`config.mk`:
```
export PLATFORM = ihp-sg13g2
export DESIGN_NAME = matmul_seq_ctrl
export DESIGN_NICKNAME = d
export VERILOG_FILES = /design/src/rtl/matmul_seq_ctrl.sv
export SDC_FILE = /design/constraint.sdc
export NUM_CORES = 1
export LEC_CHECK = 0
export ABC_AREA = 0
export ABC_CLOCK_PERIOD_IN_PS = 5600
export BUFFER_PORTS_ARGS = -buffer_cell sg13g2_buf_2
export CAP_MARGIN = 40
export CORE_MARGIN = 17
export CORE_UTILIZATION = 50
export CTS_BUF_LIST = sg13g2_buf_4 sg13g2_buf_8
export CTS_CLUSTER_SIZE = 8
export DETAILED_ROUTE_END_ITERATION = 7
export PLACE_DENSITY_LB_ADDON = 0.15
export SKIP_LAST_GASP = 1
export SYNTH_ARGS = -nofsm -noshare
export SYNTH_HDL_FRONTEND = slang
export SYNTH_SLANG_ARGS = --single-unit
```
`constraint.sdc`:
```
create_clock -name clk -period 5.6 [get_ports clk]
set_input_delay 0.84 -clock clk [delete_from_list [all_inputs] [get_ports clk]]
set_output_delay 0.84 -clock clk [all_outputs]
set_load 0.05 [all_outputs]
```
`src/rtl/matmul_seq_ctrl.sv`:
```
// matmul_seq_ctrl: loop sequencer for the matrix compute core.
// Walks i<M, j<N, k<K and issues one operand beat per k step. After the last
// beat of each (i,j) it waits for the MAC result, then issues one C write.
// All flat indices come from running adders; there are no multipliers.
module matmul_seq_ctrl #(
    parameter int DIM_W   = 16,
    parameter int IDX_W   = 32,
    parameter int MAC_LAT = 3
) (
    input  logic             clk,
    input  logic             rst_n,
    input  logic             start,
    input  logic [31:0]      cfg_m,
    input  logic [31:0]      cfg_k,
    input  logic [31:0]      cfg_n,
    output logic             busy,
    output logic             done,
    output logic             err,
    output logic             op_valid,
    input  logic             op_ready,
    output logic [IDX_W-1:0] op_a_idx,
    output logic [IDX_W-1:0] op_b_idx,
    output logic             op_first,
    output logic             op_last,
    output logic             wr_valid,
    input  logic             wr_ready,
    output logic [IDX_W-1:0] wr_idx
);

    localparam int CNT_W = (MAC_LAT < 2) ? 2 : $clog2(MAC_LAT + 1) + 1;

    typedef enum logic [2:0] {IDLE, CALC, DRAIN, WRITE, FIN} state_t;

    state_t           state, state_nxt;
    logic [DIM_W-1:0] m_r, k_r, n_r;
    logic [DIM_W-1:0] i_cnt, j_cnt, k_cnt;
    logic [IDX_W-1:0] a_row_base;
    logic [CNT_W-1:0] drain_cnt;

    logic cfg_bad, op_hs, wr_hs, k_end, j_end, i_end;

    // A zero dimension or one that does not fit DIM_W cannot be run.
    assign cfg_bad = (cfg_m == 32'd0) || (cfg_k == 32'd0) || (cfg_n == 32'd0) ||
                     ((cfg_m >> DIM_W) != 32'd0) || ((cfg_k >> DIM_W) != 32'd0) ||
                     ((cfg_n >> DIM_W) != 32'd0);

    assign op_hs = op_valid && op_ready;
    assign wr_hs = wr_valid && wr_ready;
    assign k_end = (k_cnt == k_r - DIM_W'(1));
    assign j_end = (j_cnt == n_r - DIM_W'(1));
    assign i_end = (i_cnt == m_r - DIM_W'(1));

    // State register.
    always_ff @(posedge clk or negedge rst_n) begin
        if (!rst_n) state <= IDLE;
        else        state <= state_nxt;
    end

    // Next-state and the state-decoded strobes.
    always_comb begin
        state_nxt = state;
        busy      = 1'b0;
        done      = 1'b0;
        op_valid  = 1'b0;
        wr_valid  = 1'b0;
        case (state)
            IDLE: begin
                if (start) state_nxt = cfg_bad ? FIN : CALC;
            end
            CALC: begin
                busy     = 1'b1;
                op_valid = 1'b1;
                // With a one-cycle MAC the write follows the last beat directly.
                if (op_hs && k_end) state_nxt = (MAC_LAT <= 1) ? WRITE : DRAIN;
            end
            DRAIN: begin
                busy = 1'b1;
                // Counter holds MAC_LAT on entry; leaving at 2 lands WRITE
                // exactly MAC_LAT cycles after the last-beat handshake.
                if (drain_cnt <= CNT_W'(2)) state_nxt = WRITE;
            end
            WRITE: begin
                busy     = 1'b1;
                wr_valid = 1'b1;
                if (wr_hs) state_nxt = (i_end && j_end) ? FIN : CALC;
            end
            FIN: begin
                done      = 1'b1;
                state_nxt = IDLE;
            end
            default: state_nxt = IDLE;
        endcase
    end

    // Loop counters, running index adders and the sticky config error.
    always_ff @(posedge clk or negedge rst_n) begin
        if (!rst_n) begin
            m_r        <= '0;
            k_r        <= '0;
            n_r        <= '0;
            i_cnt      <= '0;
            j_cnt      <= '0;
            k_cnt      <= '0;
            a_row_base <= '0;
            drain_cnt  <= '0;
            err        <= 1'b0;
            op_a_idx   <= '0;
            op_b_idx   <= '0;
            op_first   <= 1'b0;
            op_last    <= 1'b0;
            wr_idx     <= '0;
        end else begin
            case (state)
                IDLE: begin
                    if (start) begin
                        m_r        <= cfg_m[DIM_W-1:0];
                        k_r        <= cfg_k[DIM_W-1:0];
                        n_r        <= cfg_n[DIM_W-1:0];
                        err        <= cfg_bad;
                        i_cnt      <= '0;
                        j_cnt      <= '0;
                        k_cnt      <= '0;
                        a_row_base <= '0;
                        op_a_idx   <= '0;
                        op_b_idx   <= '0;
                        op_first   <= 1'b1;
                        op_last    <= (cfg_k[DIM_W-1:0] == DIM_W'(1));
                        wr_idx     <= '0;
                    end
                end
                CALC: begin
                    if (op_hs) begin
                        if (k_end) begin
                            k_cnt     <= '0;
                            drain_cnt <= CNT_W'(MAC_LAT);
                        end else begin
                            k_cnt    <= k_cnt + DIM_W'(1);
                            op_a_idx <= op_a_idx + IDX_W'(1);
                            op_b_idx <= op_b_idx + IDX_W'(n_r);
                            op_first <= 1'b0;
                            // k+1 is the final step when k+2 == K; k <= K-2 here so no wrap.
                            op_last  <= (k_cnt + DIM_W'(2) == k_r);
                        end
                    end
                end
                DRAIN: begin
                    drain_cnt <= drain_cnt - CNT_W'(1);
                end
                WRITE: begin
                    if (wr_hs) begin
                        wr_idx   <= wr_idx + IDX_W'(1);
                        op_first <= 1'b1;
                        op_last  <= (k_r == DIM_W'(1));
                        if (!j_end) begin
                            j_cnt    <= j_cnt + DIM_W'(1);
                            op_a_idx <= a_row_base;
                            op_b_idx <= IDX_W'(j_cnt) + IDX_W'(1);
                        end else if (!i_end) begin
                            j_cnt      <= '0;
                            i_cnt      <= i_cnt + DIM_W'(1);
                            a_row_base <= a_row_base + IDX_W'(k_r);
                            op_a_idx   <= a_row_base + IDX_W'(k_r);
                            op_b_idx   <= '0;
                        end
                    end
                end
                default: ;
            endcase
        end
    end

endmodule

```
`ihp-sg13g2_excerpts/config.mk`:
```
# Excerpt of ihp-sg13g2/config.mk
# The design's config.mk overrides what is set with ?=.
export DONT_USE_CELLS += \
sg13g2_lgcp_1 \
sg13g2_sighold \
sg13g2_slgcp_1 \
sg13g2_dfrbp_2
export IO_PLACER_V ?= Metal2
export IO_PLACER_H ?= Metal3
export CORE_MARGIN ?= 17.5
export PLACE_DENSITY ?= 0.65
export MIN_ROUTING_LAYER    ?= Metal2
export MAX_ROUTING_LAYER    ?= Metal5
```
`ihp-sg13g2_excerpts/tech.lef`:
```
# Excerpt of ihp-sg13g2/lef/sg13g2_tech.lef
LAYER Metal2
  TYPE ROUTING ;
  DIRECTION VERTICAL ;
  PITCH 0.48 ;
  WIDTH 0.20 ;
END Metal2
LAYER Metal3
  TYPE ROUTING ;
  DIRECTION HORIZONTAL ;
  PITCH 0.42 ;
  WIDTH 0.20 ;
END Metal3
LAYER Metal4
  TYPE ROUTING ;
  DIRECTION VERTICAL ;
  PITCH 0.48 ;
  WIDTH 0.20 ;
END Metal4
LAYER Metal5
  TYPE ROUTING ;
  DIRECTION HORIZONTAL ;
  PITCH 0.42 ;
  WIDTH 0.20 ;
END Metal5
# Excerpt of ihp-sg13g2/lef/sg13g2_stdcell.lef
SITE CoreSite
  CLASS CORE ;
  SIZE 0.48 BY 3.78 ;
END CoreSite
```
`ihp-sg13g2_excerpts/setRC.tcl`:
```
# Excerpt of ihp-sg13g2/setRC.tcl
# Resistance in kohm and capacitance in pF, per um of wire. Final timing uses extracted values instead.
set_layer_rc -layer Metal2 -resistance 2.53519E-03 -capacitance 1.69121E-04
set_layer_rc -layer Metal3 -resistance 1.54329E-03 -capacitance 1.82832E-04
set_layer_rc -layer Metal4 -resistance 6.31424E-04 -capacitance 1.66454E-04
set_layer_rc -layer Metal5 -resistance 6.84051E-04 -capacitance 8.57431E-05
set_wire_rc -signal -resistance 2.07259E-03 -capacitance 1.73072E-04
set_wire_rc -clock -resistance 2.48603E-03 -capacitance 1.44812E-04
```
`ihp-sg13g2_excerpts/cells.lib`:
```
/* An excerpt, not the whole library; the values are those that the flow read. Cells: for some kinds
   of gate, the type with the most total area after synthesis (run 1). Some cells of the worst setup
   path after synthesis (run 1) are included. Some of that path's arcs have their delay table, in
   full. Where several tables fit an arc's edges, the slowest sets its delay; tables that set no
   delay on this path are left out. The other tables are samples, cut to their first index points.
   Other cells, attributes and tables are omitted. */
/* ihp-sg13g2/lib/sg13g2_stdcell_typ_1p20V_25C.lib */
library (sg13g2_stdcell_typ_1p20V_25C) {
  delay_model : table_lookup;
  capacitive_load_unit (1,pf);
  leakage_power_unit : "1pW";
  time_unit : "1ns";
  voltage_unit : "1V";
  nom_temperature : 25;
  nom_voltage : 1.2;
  operating_conditions (sg13g2_stdcell_typ_1p20V_25C) {
    process : 1;
    temperature : 25;
    voltage : 1.2;
  }
  lu_table_template (TIMING_DELAY_7x7ds1) {
    variable_1 : input_net_transition;
    variable_2 : total_output_net_capacitance;
  }
  power_lut_template (passive_POWER_7x1ds1) {
    variable_1 : input_transition_time;
  }
  cell (sg13g2_buf_1) {
    area : 7.2576;
    pin (X) {
      direction : "output";
      function : "A";
      timing () {
        related_pin : "A";
        timing_sense : positive_unate;
        timing_type : combinational;
        cell_fall (TIMING_DELAY_7x7ds1) {
          index_1 ("0.0186, 0.0966, 0.174, 0.3294, 0.6408, 1.263, 2.5074");
          index_2 ("0.001, 0.0234, 0.039, 0.0648, 0.108, 0.18, 0.3");
          values ( \
            "0.0526983, 0.107891, 0.142774, 0.200168, 0.296146, 0.455843, 0.722237", \
            "0.0854813, 0.142136, 0.177085, 0.234525, 0.330515, 0.491617, 0.756459", \
            "0.105421, 0.163464, 0.198522, 0.256115, 0.352066, 0.511884, 0.778005", \
            "0.132725, 0.194589, 0.229552, 0.287209, 0.383192, 0.54323, 0.809102", \
            "0.16867, 0.237272, 0.27227, 0.32979, 0.425438, 0.585066, 0.851331", \
            "0.212305, 0.292907, 0.329177, 0.387075, 0.482603, 0.641712, 0.908017", \
            "0.262584, 0.362418, 0.402889, 0.463657, 0.559591, 0.719389, 0.985341" \
          );
        }
      }
    }
    pin (A) {
      direction : "input";
      capacitance : 0.00226339;
    }
  }
  cell (sg13g2_dfrbpq_1) {
    area : 48.9888;
    cell_leakage_power : 510.516;
    pin (Q) {
      direction : "output";
      function : "IQ";
    }
    pin (CLK) {
      direction : "input";
      capacitance : 0.00276968;
      internal_power () {
        rise_power (passive_POWER_7x1ds1) {
          index_1 ("0.0186, 0.0966, 0.174");
          values ( \
            "0.0110468, 0.0106605, 0.0106869" \
          );
        }
      }
    }
    pin (D) {
      direction : "input";
      capacitance : 0.00141962;
    }
    pin (RESET_B) {
      direction : "input";
      capacitance : 0.00508666;
    }
    ff (IQ,IQN) {
      clear : "RESET_B'";
      clocked_on : "CLK";
      next_state : "D";
    }
  }
  cell (sg13g2_mux2_1) {
    area : 18.144;
    pin (X) {
      direction : "output";
      function : "(!S*A0)+(S*A1)";
      timing () {
        related_pin : "S";
        timing_sense : negative_unate;
        timing_type : combinational;
        when : "(A0 * !A1)";
        cell_fall (TIMING_DELAY_7x7ds1) {
          index_1 ("0.0186, 0.0966, 0.174, 0.3294, 0.6408, 1.263, 2.5074");
          index_2 ("0.001, 0.0234, 0.039, 0.0648, 0.108, 0.18, 0.3");
          values ( \
            "0.138607, 0.204684, 0.240811, 0.299048, 0.395457, 0.555442, 0.821987", \
            "0.171992, 0.237997, 0.274246, 0.332492, 0.428918, 0.58914, 0.855724", \
            "0.193266, 0.259153, 0.295551, 0.353757, 0.450214, 0.610351, 0.876965", \
            "0.223782, 0.289763, 0.326061, 0.384371, 0.480781, 0.640974, 0.90745", \
            "0.268417, 0.334422, 0.370815, 0.429111, 0.525507, 0.685743, 0.952196", \
            "0.330238, 0.396961, 0.433315, 0.491585, 0.588106, 0.748273, 1.01484", \
            "0.412935, 0.481315, 0.517845, 0.576458, 0.672935, 0.833431, 1.0999" \
          );
        }
      }
    }
    pin (A0) {
      direction : "input";
      capacitance : 0.00278055;
    }
    pin (A1) {
      direction : "input";
      capacitance : 0.00288461;
    }
    pin (S) {
      direction : "input";
      capacitance : 0.00505031;
    }
  }
  cell (sg13g2_nor2_1) {
    area : 7.2576;
    cell_leakage_power : 82.9235;
    pin (Y) {
      direction : "output";
      function : "!(A+B)";
    }
    pin (A) {
      direction : "input";
      capacitance : 0.00304068;
    }
    pin (B) {
      direction : "input";
      capacitance : 0.00291906;
    }
  }
  cell (sg13g2_o21ai_1) {
    area : 9.072;
    cell_leakage_power : 126.64;
    pin (Y) {
      direction : "output";
      function : "!((A1+A2)*B1)";
    }
    pin (A1) {
      direction : "input";
      capacitance : 0.00337155;
    }
    pin (A2) {
      direction : "input";
      capacitance : 0.0033406;
    }
    pin (B1) {
      direction : "input";
      capacitance : 0.00320963;
    }
  }
}
```
# After elaboration in Yosys (flattened, before gate mapping)
# Cells that the tools add are included.
dict set report classes {
  add_sub_neg 13
  order_cmp 1
  eq_ne 20
  n_mux 54
  reduce_logical 30
}
# operator count
set ops {}
lappend ops {{two-way mux 32 bit} 14}
lappend ops {{case mux 32 bit (3 select lines)} 2}
lappend ops {{two-way mux 16 bit} 9}
lappend ops {{case mux 32 bit (2 select lines)} 2}
lappend ops {{zero test 32 bit} 3}
lappend ops {{case mux 16 bit (2 select lines)} 3}
lappend ops {{nonzero test 32 bit} 3}
lappend ops {{adder 32 x 1 -> 32 bit (second input constant)} 2}
lappend ops {{adder 32 x 16 -> 32 bit} 2}
lappend ops {{equality test 16 bit} 4}
lappend ops {{adder 16 x 1 -> 16 bit (second input constant)} 3}
lappend ops {{subtractor 16 x 1 -> 16 bit (second input constant)} 3}
lappend ops {{equality test 16 x 1 -> 1 bit (second input constant)} 2}
lappend ops {{two-way mux 3 bit} 8}
lappend ops {{!= test 2 bit (second input constant)} 9}
lappend ops {{adder 16 x 1 -> 17 bit (second input constant)} 1}
lappend ops {{adder 16 x 2 -> 16 bit (second input constant)} 1}
lappend ops {{two-way mux 1 bit} 12}
lappend ops {{case mux 3 bit (4 select lines)} 1}
lappend ops {{AND reduction 5 bit} 2}
lappend ops {{AND reduction 3 bit} 3}
lappend ops {{AND reduction 4 bit} 2}
lappend ops {{equality test 3 x 2 -> 1 bit (second input constant)} 2}
lappend ops {{case mux 1 bit (3 select lines)} 2}
lappend ops {{14 further kinds} 23}
dict set report totals {
  register_bits 233
  in_bits 101
  out_inout_bits 103
  elab_cells 133
}

# Depth between registers and ports, before layout
# Gate-level depths: netlist (run 1).
dict set report logic_depth {
  ltp_word 9
  mapped_depth 17
  ltp_nobuf 10
}

# Worst setup path after synthesis (run 1)
# OpenSTA, ideal clock, no wires.
dict set report synth_path {
  path_kind {register to register}
  start {register n_r[0]}
  end {register i_cnt[8]}
  setup_ns 0.125
  arrival_time_ns 2.018
  required_time_ns 5.475
  slack_ns 3.456
  path_stages_with_launch 16
  n_path_buf 6
  synth_period_minus_slack_ns 2.144
  path_cell_list {dfrbpq_1 > buf_8 > or4_1 > buf_1 > nor4_1 > buf_2 > mux2_1 > a221oi_1 > nand4_1 > buf_4 > a21o_1 > buf_4 > a221oi_1 > buf_8 > nand3b_1 > a21oi_2}
}
dict set report synth_between {
  elab_chain_len 4
}
# element line
set synth_rtl {}
lappend synth_rtl {{from (decl)} 35} ;# logic [DIM_W-1:0] m_r, k_r, n_r;
lappend synth_rtl {{from (signal assigned)} 118} ;# n_r <= cfg_n[DIM_W-1:0];
lappend synth_rtl {{subtractor 16 x 1 -> 16 bit} 50} ;# assign j_end = (j_cnt == n_r - DIM_W'(1));
lappend synth_rtl {{equality test 16 bit} 50}
lappend synth_rtl {{!= test 2 bit (no source line)} n/a}
lappend synth_rtl {{AND reduction 5 bit (no source line)} n/a}
lappend synth_rtl {{to (signal assigned)} 160} ;# i_cnt <= i_cnt + DIM_W'(1);
lappend synth_rtl {{to (decl)} 36} ;# logic [DIM_W-1:0] i_cnt, j_cnt, k_cnt;
# Every way passes these cells.
# A chain may end at the register's enable or synchronous reset.

# Worst setup path in the final report (run 1)
dict set report layout_path {
  start {register n_r[3]}
  end {register op_b_idx[11]}
}
dict set report layout_between {
  elab_chain_len 5
  word_cells_on_any_way 10
  cone_classes {2 x add/sub; 2 x eq/ne; 5 x mux; 1 x reduce/logical}
}
# element line
set layout_rtl {}
lappend layout_rtl {{subtractor 16 x 1 -> 16 bit} 50}
lappend layout_rtl {{equality test 16 bit} 50}
lappend layout_rtl {{two-way mux 32 bit} 154} ;# if (!j_end) begin
lappend layout_rtl {{two-way mux 32 bit} 150} ;# if (wr_hs) begin
lappend layout_rtl {{case mux 32 bit (3 select lines)} 113} ;# case (state)
lappend layout_rtl {{to (signal assigned)} 139} ;# op_b_idx <= op_b_idx + IDX_W'(n_r);
lappend layout_rtl {{to (signal assigned)} 157} ;# op_b_idx <= IDX_W'(j_cnt) + IDX_W'(1);
lappend layout_rtl {{to (decl)} 22} ;# output logic [IDX_W-1:0] op_b_idx,
# Several ways; a longest one is shown, not always the timed one. The select of a mux whose other input is x is not followed.

# Cells and area after synthesis (run 1), for the excerpt's cell types
# lib_cell count total_area_um2
set synth_cell_usage {}
lappend synth_cell_usage {dfrbpq_1 233 11414.4}
lappend synth_cell_usage {o21ai_1 245 2222.6}
lappend synth_cell_usage {nor2_1 201 1458.8}
lappend synth_cell_usage {buf_1 185 1342.7}
lappend synth_cell_usage {mux2_1 56 1016.1}
lappend synth_cell_usage {{other types (30)} 1398 14413.8}
lappend synth_cell_usage {total 2318 31868.3}

# Cell delays on the worst setup path before layout (run 1)
# OpenSTA, ideal clock, no wires.
dict set report synth_path_start {
  path_kind {register to register}
  launch_clk_at_ns 0.0000
}
# lib_cell pins edge_in_out input_slew_ns fanout output_load_pF cell_delay_ns
set synth_arcs {}
lappend synth_arcs {dfrbpq_1 CLK->Q rise->fall 0.0000 1 0.0084 0.1635}
lappend synth_arcs {buf_8 A->X fall->fall 0.0358 9 0.0271 0.0805}
lappend synth_arcs {or4_1 A->X fall->fall 0.0263 1 0.0022 0.1937}
lappend synth_arcs {buf_1 A->X fall->fall 0.0396 4 0.0138 0.0934}
lappend synth_arcs {nor4_1 C->Y fall->rise 0.0522 1 0.0027 0.1278}
lappend synth_arcs {buf_2 A->X rise->rise 0.1102 7 0.0270 0.1383}
lappend synth_arcs {mux2_1 S->X rise->fall 0.0678 1 0.0030 0.1654}
lappend synth_arcs {a221oi_1 B2->Y fall->rise 0.0371 2 0.0057 0.1559}
lappend synth_arcs {nand4_1 D->Y rise->fall 0.1416 1 0.0036 0.1401}
lappend synth_arcs {buf_4 A->X fall->fall 0.0864 9 0.0273 0.1135}
lappend synth_arcs {a21o_1 B1->X fall->fall 0.0375 1 0.0036 0.1053}
lappend synth_arcs {buf_4 A->X fall->fall 0.0295 3 0.0118 0.0752}
lappend synth_arcs {a221oi_1 B1->Y fall->rise 0.0247 1 0.0087 0.1667}
lappend synth_arcs {buf_8 A->X rise->rise 0.1774 8 0.0266 0.1295}
lappend synth_arcs {nand3b_1 C->Y rise->fall 0.0341 1 0.0060 0.0958}
lappend synth_arcs {a21oi_2 A2->Y fall->rise 0.0797 1 0.0014 0.0738}
dict set report synth_path_end {
  arrival_time_ns 2.0184
  required_time_ns 5.4746
  slack_ns 3.4562
}

==> results of run 1 <==
## power breakdown
| part | internal (W) | switching, W | total [W] |
|---|---|---|---|
| clock | 0.000545 | 0.000466 | 0.00101 |
| combinational | 0.000724 | 0.00126 | 0.00198 |
| sequential | 0.00260 | 0.000236 | 0.00284 |
| total | 0.00387 | 0.00196 | 0.00583 |
## routing by layer
metal   GRT usage  routed length [um]
Metal4   0.001721                3317
Metal3     0.1884               34110
Metal5          0                  17
Metal2     0.2840               37260
## area by class of cell
class                           count  area share
Multi-Input combinational cell   1674      0.5162
Clock buffer                       41     0.02931
Timing Repair Buffer              369     0.09237
Sequential cell                   233      0.3459
Inverter                           94     0.01556
Clock inverter                      2   0.0007148
## worst paths after layout
check | slack, ns | endpoint | cells past startpoint
worst max-delay path | 2.17 | op_b_idx[11] | 13
worst min-delay path | 0.30 | wr_idx[28] | 2
worst max register to register | 2.17 | op_b_idx[11] | 13
worst min register to register | 0.30 | wr_idx[28] | 2
max in group asynchronous | 3.27 | m_r[7] | 7
min in group asynchronous | 0.83 | k_cnt[2] | 1
## cells by family after synthesis
| group | count (synthesis) | share of synthesized area |
|---|---|---|
| compound gates | 498 | 0.1569 |
| simple gates | 983 | 0.2832 |
| buf+inv | 411 | 0.1074 |
| mux | 56 | 0.03188 |
| xor+xnor | 137 | 0.06240 |
| flops | 233 | 0.3582 |
## critical path: cells and delay by family (launching register included)
family	cells	cell delay, ns
compound gates	3	0.33
buf+inv	4	0.77
flops	1	0.26
mux	1	0.28
simple gates	5	1.65
## synthesized netlist by cell type (60+ instances only)
cell type  instances
nor2_1           201
inv_1             93
nor3_1            90
o21ai_1          245
nand2_1          171
xnor2_1           88
and2_1            67
nor4_1            73
nand3_1          109
buf_2             86
a21o_1            60
a21oi_1          116
buf_1            185
dfrbpq_1         233
## sequential cells by signal, indices dropped and copies added, names as in the netlist
register	flops
wr_idx	32
i_cnt	16
op_first	1
j_cnt	16
op_b_idx	32
op_a_idx	32
a_row_base	32
k_r	16
err	1
k_cnt	16
m_r	16
drain_cnt	3
state	3
op_last	1
n_r	16
## per-stage QoR
step | total power, W | cells
global placement | 0.004773 | 2370
floorplan | 0.004425 | 2318
global route | 0.006118 | 2413
CTS | 0.005819 | 2413
detailed placement | 0.004816 | 2370
finish | 0.005832 | 2413
## cell usage in the layout, fill, tap and decap left out, types with 73 or more instances in the layout
cell	instances
o21ai_1	245
dfrbpq_1	233
buf_2	204
nor2_1	201
nand2_1	171
buf_1	165
a21oi_1	116
nand3_1	109
inv_1	94
nor3_1	90
xnor2_1	88
nor4_1	73
==> run metrics, run 1 <==
CTS HTree Levels 3; worst-path cell chain or4_1 -> nor4_1 -> mux2_1 -> a221oi_1 -> and4_1 -> nand3_1 -> nand2_2 -> buf_1 -> buf_1 -> buf_1 -> buf_1 -> o21ai_1 -> o21ai_1; row count 66; post-route setup slack 2.168 ns; Setup crit start n_r[3]; Synth cell types 35; FF+latch count, synth 233; Worst Setup End Kind flip-flop; synthesized netlist net count 2419; Max IR drop VDD 2733 uV; drt total wl 74710 um; count of final setup violators 0; largest net degree at the start of global routing 9; # clock sinks 233; Cell Pwr Density 176.7 mW/mm2; Most used DFF post-synth dfrbpq_1; CTS Buf Count 39; unrepaired setup endpoints after global routing false; fillers 3696; area of the multi-input gates 0.01703 mm2; critical path peak fanout 8; Core Util, Final 0.5249; RD Place Congestion 0.5291; WL/cell 30.96 um; final instance area 0.03300 mm2; final clock skew 0.009169 ns; sequential cell area 0.01141 mm2; Worst-Margin Slew 0.9593 ns; Netlist Area Pre-Place 0.03187 mm2; worst hold-check path type flip-flop to flip-flop; Post-CTS Resized 0; Max-Cap Viols 0; CTS clk-pin slew, worst paths 0.03 ns; post-route clock period utilization 0.6128; number of well taps 0; setup bufs post-CTS 0; Setup TNS 0 ns; routed vias 16550; Layout area overhead 3.547%; CTS tree done; antenna cells 0; most used cell, CP buf_1; hold buffer count at CTS 0; Min-Delay Startpoint wr_idx[28]; synth top area cells dfrbpq_1, o21ai_1, nor2_1, buf_1, xnor2_1; initial antenna violation count 0; critical path required time 5.76 ns; all-layer global routing usage 0.1162; drt first pass iters 5; drt drc 0; global-route wire length before repair 113700 um; top achievable clock speed 291.4 MHz; Worst-Skew Late Latency 0.29 ns; Worst path max stage delay 0.59 ns; layout cell share with drive strength beyond 1 0.1111; Hold Violations, Final 0; post-synthesis sequential area ratio 0.3582; max-fanout violation count 0; syn_area_per_cell 13.75 um2; worst slack, placed 2.210 ns; nets 2512; Die H 286.5 um; Slew Viols, Final 0; Final Hold Slack 0.3031 ns; detailed placement HPWL 59700 um; ANT nets after route 0; critical path arrival 3.59 ns; Setup CP Type flip-flop to flip-flop; Startpoint Class flip-flop; Initial Utilization 0.5069; Final min period 3.432 ns; worst flop-to-flop path startpoint n_r[3]; total core area 0.06287 mm2; status finished, final reports clean; Overflow after GRT 0; DP Area 0.03201 mm2; Root Buffer buf_8; Synthesis Warnings 1; Via density 6.859; vias in the first global route 16200; Syn Inst Count 2318; CP max stage cell nor4_1; Clock Tree Buf Depth 3; # IOs 204; Die ar. 0.08206 mm2; 1st-iter DRT viols 1268; Yosys top cell by area dfrbpq_1; Yosys top cell area share 0.3582; die width 286.5 um; Relative slew margins 0.6174; Pleak 2000 nW; port buffer count 203
(Power assumes the default switching activity.)
==> inputs of run 2 (changes only) <==
Settings changed: ABC_AREA 0 to 1, ABC_CLOCK_PERIOD_IN_PS 5600 to 3300.
Clock period 5.6 ns to 3.3 ns, I/O delays scaled along.
==> run metrics, run 2 <==
status finished, final reports clean (unchanged); Hold Violations, Final 0 (unchanged); Worst path max stage delay 0.22 ns (was 0.59 ns); sequential share of power 0.447 (was 0.487); fillers 3137 (was 3696); drt total wl 57140 um (was 74710 um); vias in the first global route 13510 (was 16200); Pwr Total 0.01339 W (was 0.005832 W); Die H 267.5 um (was 286.5 um); layout cell share with drive strength beyond 1 0.1558 (was 0.1111); unrepaired setup endpoints after global routing false (unchanged); # IOs 204 (unchanged); Worst Path Buf+Inv 5 (was 4); Yosys top cell by area dfrbpq_1 (unchanged); Worst-Skew Late Latency 0.29 ns (about the same); CTS Buf Count 39 (unchanged); crit-path leading delay family simple AND/OR/NAND/NOR gates (unchanged); Startpoint Class flip-flop (unchanged); final clock skew 0.01553 ns (was 0.009169 ns); Overflow after GRT 0 (unchanged); Worst-Margin Slew 0.4076 ns (was 0.9593 ns); Worst Setup End Kind flip-flop (unchanged); max-fanout violation count 0 (unchanged); Initial Utilization 0.5079 (was 0.5069); row count 61 (was 66); most common cell after layout, fill and taps aside nand2_1 (was o21ai_1); ANT nets after route 0 (unchanged); detailed placement HPWL 46440 um (was 59700 um); RD Place Congestion 0.5979 (was 0.5291); switching share of power 0.3817 (was 0.3358); # clock sinks 233 (unchanged); post-synthesis sequential area ratio 0.4187 (was 0.3582); area of the multi-input gates 0.01307 mm2 (was 0.01703 mm2); Max IR drop VDD 11200 uV (was 2733 uV); Pleak 1613 nW (was 2000 nW); syn_area_per_cell 13.72 um2 (was 13.75 um2); top achievable clock speed 337.9 MHz (was 291.4 MHz); Root Buffer buf_8 (unchanged); Via density 6.023 (was 6.859); Clock Tree Buf Depth 3 (unchanged); WL/cell 25.28 um (was 30.96 um); routed wl Metal3 26680 um (was 34110 um); drt drc 0 (unchanged); Syn Inst Count 1987 (was 2318); number of well taps 0 (unchanged); synthesized netlist net count 2088 (was 2419); CTS HTree Levels 3 (unchanged); routed vias 13610 (was 16550); all-layer global routing usage 0.1021 (was 0.1162); CP max stage cell dfrbpq_1 (was nor4_1); worst hold-check path type flip-flop to flip-flop (unchanged); synth top area cells dfrbpq_1, nand2_1, nor2_1, o21ai_1, xnor2_1 (was dfrbpq_1, o21ai_1, nor2_1, buf_1, xnor2_1); most frequent cells in the layout nand2_1, inv_1, dfrbpq_1, nor2_1, buf_2 (was o21ai_1, dfrbpq_1, buf_2, nor2_1, nand2_1); nets 2359 (was 2512); Cell Pwr Density 449.1 mW/mm2 (was 176.7 mW/mm2); Metal4 routed WL 1411 um (was 3317 um); Yosys top cell area share 0.4187 (was 0.3582); drt first pass iters 5 (unchanged); total core area 0.05368 mm2 (was 0.06287 mm2); Clock Power Share 0.126 (was 0.174); sequential cell area 0.01141 mm2 (unchanged); Most used DFF post-synth dfrbpq_1 (unchanged); Synth cell types 39 (was 35); Netlist Area Pre-Place 0.02726 mm2 (was 0.03187 mm2); Setup CP Type flip-flop to flip-flop (unchanged); critical path arrival 3.11 ns (was 3.59 ns); 1st-iter DRT viols 645 (was 1268); Max-Cap Viols 0 (unchanged); Setup TNS 0 ns (unchanged); FF+latch count, synth 233 (unchanged); Core Util, Final 0.5552 (was 0.5249); port buffer count 203 (unchanged); Die ar. 0.07156 mm2 (was 0.08206 mm2); antenna cells 0 (unchanged); critical path peak fanout 8 (unchanged); most instantiated cells after synthesis nand2_1, inv_1, dfrbpq_1, nor2_1, o21ai_1 (was o21ai_1, dfrbpq_1, nor2_1, buf_1, nand2_1); Relative slew margins 0.8374 (was 0.6174); Metal2 WL 29050 um (was 37260 um); global-route wire length before repair 88280 um (was 113700 um); Switching Power 0.005109 W (was 0.001958 W); Layout area overhead 9.324% (was 3.547%); internal cell power 0.008275 W (was 0.003872 W); worst-path cell chain inv_1 -> nand3_1 -> nor2_2 -> nand2_2 -> nor2_2 -> nand2_2 -> nor2_2 -> nand2_2 -> nor2_2 -> nand2_2 -> nor2_2 -> nand3_1 -> xnor2_1 -> nand3_1 -> nor3_2 -> nand3_1 -> nand2_2 -> buf_2 -> buf_1 -> buf_2 -> buf_1 -> nor2_1 -> a22oi_1 (was or4_1 -> nor4_1 -> mux2_1 -> a221oi_1 -> and4_1 -> nand3_1 -> nand2_2 -> buf_1 -> buf_1 -> buf_1 -> buf_1 -> o21ai_1 -> o21ai_1); largest net degree at the start of global routing 9 (unchanged); combinational group share of total power 0.427 (was 0.340); die width 267.5 um (was 286.5 um); post-route clock period utilization 0.8967 (was 0.6128); CTS clk-pin slew, worst paths 0.03 ns (about the same); critical path required time 3.45 ns (was 5.76 ns); CTS tree done (unchanged); cell with the most instances after synthesis nand2_1 (was o21ai_1); Final min period 2.959 ns (was 3.432 ns); Synthesis Warnings 1 (unchanged); count of final setup violators 0 (unchanged); Slew Viols, Final 0 (unchanged); initial antenna violation count 0 (unchanged)
## run 2: changes by cell type in the layout (fill, tap and decap cells not counted), moves of 32 or more
cell	change
xor2_1	-34
o21ai_1	-86
nor4_1	-42
a21o_1	-48
nand2_1	+113
or2_1	-41
inv_1	+150
nand4_1	-32
and2_1	-54
## run 2: final timing paths
check                        startpoint           end  slack [ns]  depth (start not counted)
max                              n_r[2]  op_a_idx[26]        0.34                         23
min                        drain_cnt[0]  drain_cnt[0]        0.30                          1
max reg2reg                      n_r[2]  op_a_idx[26]        0.34                         23
min reg2reg                drain_cnt[0]  drain_cnt[0]        0.30                          1
max in group asynchronous         rst_n  op_a_idx[11]        1.97                          5
min in group asynchronous         rst_n    wr_idx[26]        0.47                          1
## run 2: cells by family (layout without fill, tap and decap cells)
family	Yosys count	count (layout)	synth area share
simple gates	903	903	0.2844
buf+inv	373	646	0.1018
compound gates	342	342	0.1190
flops	233	233	0.4187
xor+xnor	109	109	0.05804
mux	27	27	0.01804
## run 2: power groups by stage
stage	Combinational (W)	Sequential (W)	Clock, W
after floorplan	0.00409	0.00638	0
after CTS	0.00572	0.00600	0.00169
after detailed placement	0.00569	0.00603	0
after global routing	0.00635	0.00609	0.00180
after global placement	0.00558	0.00602	0
final	0.00572	0.00599	0.00168
## run 2: worst register-to-register path, stage delays in order (launching register included)
cell and delay [ns]:
dfrbpq_1 0.22, inv_1 0.09, nand3_1 0.18, nor2_2 0.12, nand2_2 0.08, nor2_2 0.08
nand2_2 0.08, nor2_2 0.09, nand2_2 0.07, nor2_2 0.08, nand2_2 0.07, nor2_2 0.09
nand3_1 0.13, xnor2_1 0.11, nand3_1 0.12, nor3_2 0.22, nand3_1 0.17, nand2_2 0.15
buf_2 0.14, buf_1 0.12, buf_2 0.10, buf_1 0.15, nor2_1 0.08, a22oi_1 0.08
## run 2: per-layer routing
layer | global-route usage | up-vias | part of all wire
Metal1 | - | 7181 | -
Metal3 | 0.1725 | 244 | 0.47
Metal5 | 0 | - | 0
Metal2 | 0.2429 | 6187 | 0.51
Metal4 | 0 | 0 | 0.025
## run 2: per-stage QoR
step	cells	instance area, um2	setup slack (ns)	hold WS (ns)
4_1_cts	2255	29760	0.2258	0.3060
5_1_grt	2260	29800	0.005542	0.3149
2_1_floorplan	1987	27260	0.8589	0.2743
6_report	2260	29800	0.3408	0.3013
3_3_place_gp	2210	28760	0.3343	0.2934
3_5_place_dp	2212	28770	0.2627	0.2963
## run 2: area by class of cell
cell class / instances / area share
sequential: 233 / 0.3830
multi-input combinational: 1381 / 0.4386
timing repair buffer: 345 / 0.09680
clock inverter: 2 / 0.0007914
clock buffer: 41 / 0.03245
inverter: 258 / 0.04840
## run 2: timing repair
item	CTS	global route
hold buffers	0	0
gates resized for setup	0	0
endpoints found under the setup margin	0	8
setup buffers	0	5
==> inputs of run 3 (changes only) <==
--- a/config.mk
+++ b/config.mk
@@ -10,5 +10,5 @@
 export BUFFER_PORTS_ARGS = -buffer_cell sg13g2_buf_2
 export CAP_MARGIN = 40
-export CORE_MARGIN = 17
+export CORE_MARGIN = 20
 export CORE_UTILIZATION = 50
 export CTS_BUF_LIST = sg13g2_buf_4 sg13g2_buf_8
==> constraint.sdc (replaced) <==
create_clock -name clk -period 3.3 [get_ports clk]
set_input_delay 0.495 -clock clk [delete_from_list [all_inputs] [get_ports clk]]
set_output_delay 0.495 -clock clk [all_outputs]
set_load 0.01 [all_outputs]
==> run metrics, run 3 (same netlist as run 2, synthesis figures left out) <==
nets 2349 (was 2359); all-layer global routing usage 0.1004 (was 0.1021); Worst setup endpoint op_a_idx[31] (was op_a_idx[26]); RR Endpoint op_a_idx[31] (was op_a_idx[26]); worst hold-check path type flip-flop to flip-flop (unchanged); switching share of power 0.3517 (was 0.3817); critical path arrival 3.03 ns (was 3.11 ns); Root Buffer buf_8 (unchanged); final clock skew 0.01150 ns (was 0.01553 ns); hold buffer count at CTS 0 (unchanged); WL/cell 25.62 um (was 25.28 um); sequential cell area 0.01141 mm2 (unchanged); Worst R2R Path Depth 18 (was 23); Die ar. 0.07480 mm2 (was 0.07156 mm2); Max-Cap Viols 0 (unchanged); Relative slew margins 0.8427 (was 0.8374); critical path required time 3.47 ns (was 3.45 ns); detailed placement HPWL 46720 um (was 46440 um); fillers 3109 (was 3137); Layout area overhead 9.058% (was 9.324%); critical path peak fanout 4 (was 8); CTS Buf Count 39 (unchanged); drt drc 0 (unchanged); most frequent cells in the layout nand2_1, inv_1, dfrbpq_1, nor2_1, buf_2 (unchanged); RD Place Congestion 0.5836 (was 0.5979); CTS tree done (unchanged); layout cell share with drive strength beyond 1 0.1551 (was 0.1558); Worst-Skew Late Latency 0.28 ns (was 0.29 ns); ANT nets after route 0 (unchanged); Initial Utilization 0.5068 (was 0.5079); area of the multi-input gates 0.01307 mm2 (unchanged); Via density 6.048 (was 6.023); post-route clock period utilization 0.8690 (was 0.8967); Cell Pwr Density 426.7 mW/mm2 (was 449.1 mW/mm2); Setup crit start op_a_idx[0] (was n_r[2]); global-route wire length before repair 89830 um (was 88280 um); Core Util, Final 0.5527 (was 0.5552); Switching Power 0.004462 W (was 0.005109 W); max-fanout violation count 0 (unchanged); Overflow after GRT 0 (unchanged); # IOs 204 (unchanged); sequential share of power 0.472 (was 0.447); combinational group share of total power 0.397 (was 0.427); antenna cells 0 (unchanged); 1st-iter DRT viols 603 (was 645); port buffer count 203 (unchanged); Worst-Margin Slew 0.3945 ns (was 0.4076 ns); Pleak 1630 nW (was 1613 nW); CTS HTree Levels 3 (unchanged); Slew Viols, Final 0 (unchanged); top achievable clock speed 348.7 MHz (was 337.9 MHz); most common cell after layout, fill and taps aside nand2_1 (unchanged); Clock Power Share 0.131 (was 0.126); drt total wl 57640 um (was 57140 um); number of well taps 0 (unchanged); CTS clk-pin slew, worst paths 0.03 ns (about the same); die width 273.5 um (was 267.5 um); Post-Layout Cell Count 2250 (was 2260); dpl cells 2203 (was 2212); Startpoint Class flip-flop (unchanged); worst flop-to-flop path startpoint op_a_idx[0] (was n_r[2]); Max IR drop VDD 10120 uV (was 11200 uV); unrepaired setup endpoints after global routing false (unchanged); Die H 273.5 um (was 267.5 um); total core area 0.05379 mm2 (was 0.05368 mm2); count of final setup violators 0 (unchanged); internal cell power 0.008223 W (was 0.008275 W); Final min period 2.868 ns (was 2.959 ns); initial antenna violation count 0 (unchanged); Setup CP Type flip-flop to flip-flop (unchanged); row count 61 (unchanged); Worst Setup End Kind flip-flop (unchanged); Worst Hold Depth 2 (was 1); # clock sinks 233 (unchanged); Hold Violations, Final 0 (unchanged); r2r setup slk 0.43 ns (was 0.34 ns); status finished, final reports clean (unchanged); routed vias 13610 (about the same); Clock Tree Buf Depth 3 (unchanged); vias in the first global route 13810 (was 13510); drt first pass iters 4 (was 5); Setup TNS 0 ns (unchanged); largest net degree at the start of global routing 9 (unchanged)
[run 3: cell count changes in the layout (fill, tap and decap cells not counted)]
| cell | change |
|---|---|
| buf_1 | -7 |
| buf_2 | -4 |
| buf_4 | +1 |
[run 3: power groups by stage]
stage,clock [W],sequential (W),combinational (W)
2_1_floorplan,0,0.00579,0.00406
3_3_place_gp,0,0.00602,0.00492
3_5_place_dp,0,0.00604,0.00503
4_1_cts,0.00168,0.00601,0.00505
5_1_grt,0.00178,0.00611,0.00568
6_report,0.00166,0.00599,0.00504
[run 3: area by class of cell]
type                    count  area share
repair buffers            335     0.09459
inverters                 258     0.04852
clock buffers              41     0.03253
flip-flops and latches    233      0.3839
clock inverters             2   0.0007934
multi-input cells        1381      0.4396
[run 3: how the worst min path moves through the flow]
stage / startpoint / to
finish: j_cnt[7] / j_cnt[7]
global route: j_cnt[7] / j_cnt[7]
CTS: a_row_base[20] / a_row_base[20]
detailed placement: j_cnt[7] / j_cnt[7]
global placement: j_cnt[7] / j_cnt[7]
floorplan: drain_cnt[0] / drain_cnt[0]
[run 3: stage by stage]
step / cell area [um2] / worst slack (ns) / hold WS, ns / power [W]
6_report: 29730 / 0.4322 / 0.3035 / 0.01269
5_1_grt: 29730 / 0.04378 / 0.3222 / 0.01357
4_1_cts: 29700 / 0.3246 / 0.3087 / 0.01274
3_5_place_dp: 28710 / 0.3565 / 0.2982 / 0.01107
3_3_place_gp: 28710 / 0.3575 / 0.2933 / 0.01094
2_1_floorplan: 27260 / 0.9660 / 0.2743 / 0.009854
[run 3: per-layer routing]
metal   GRT usage  vias up  routed length, um
Metal1          -     7152                  -
Metal2     0.2372     6195              29440
Metal3     0.1694      254              26600
Metal4   0.001446        6               1521
Metal5          0        -                 76
[run 3: critical path, stage by stage (launching register included)]
cell and delay [ns]:
dfrbpq_1 0.22, nand2_2 0.10, nor3_2 0.14, nand4_1 0.13
buf_2 0.12, nor3_2 0.11, nand4_1 0.23, nor3_2 0.16
nand4_1 0.27, nor3_2 0.17, nand4_1 0.29, nor3_2 0.21
nand3_1 0.17, nor3_2 0.13, nand3_1 0.10, nand3_1 0.06
nand2_1 0.05, nor2_1 0.09, nor2b_2 0.04
[run 3: repair_timing]
| action | in CTS | in global routing |
|---|---|---|
| resized for setup | 0 | 0 |
| setup buffers | 0 | 4 |
| setup endpoints to repair | 0 | 3 |
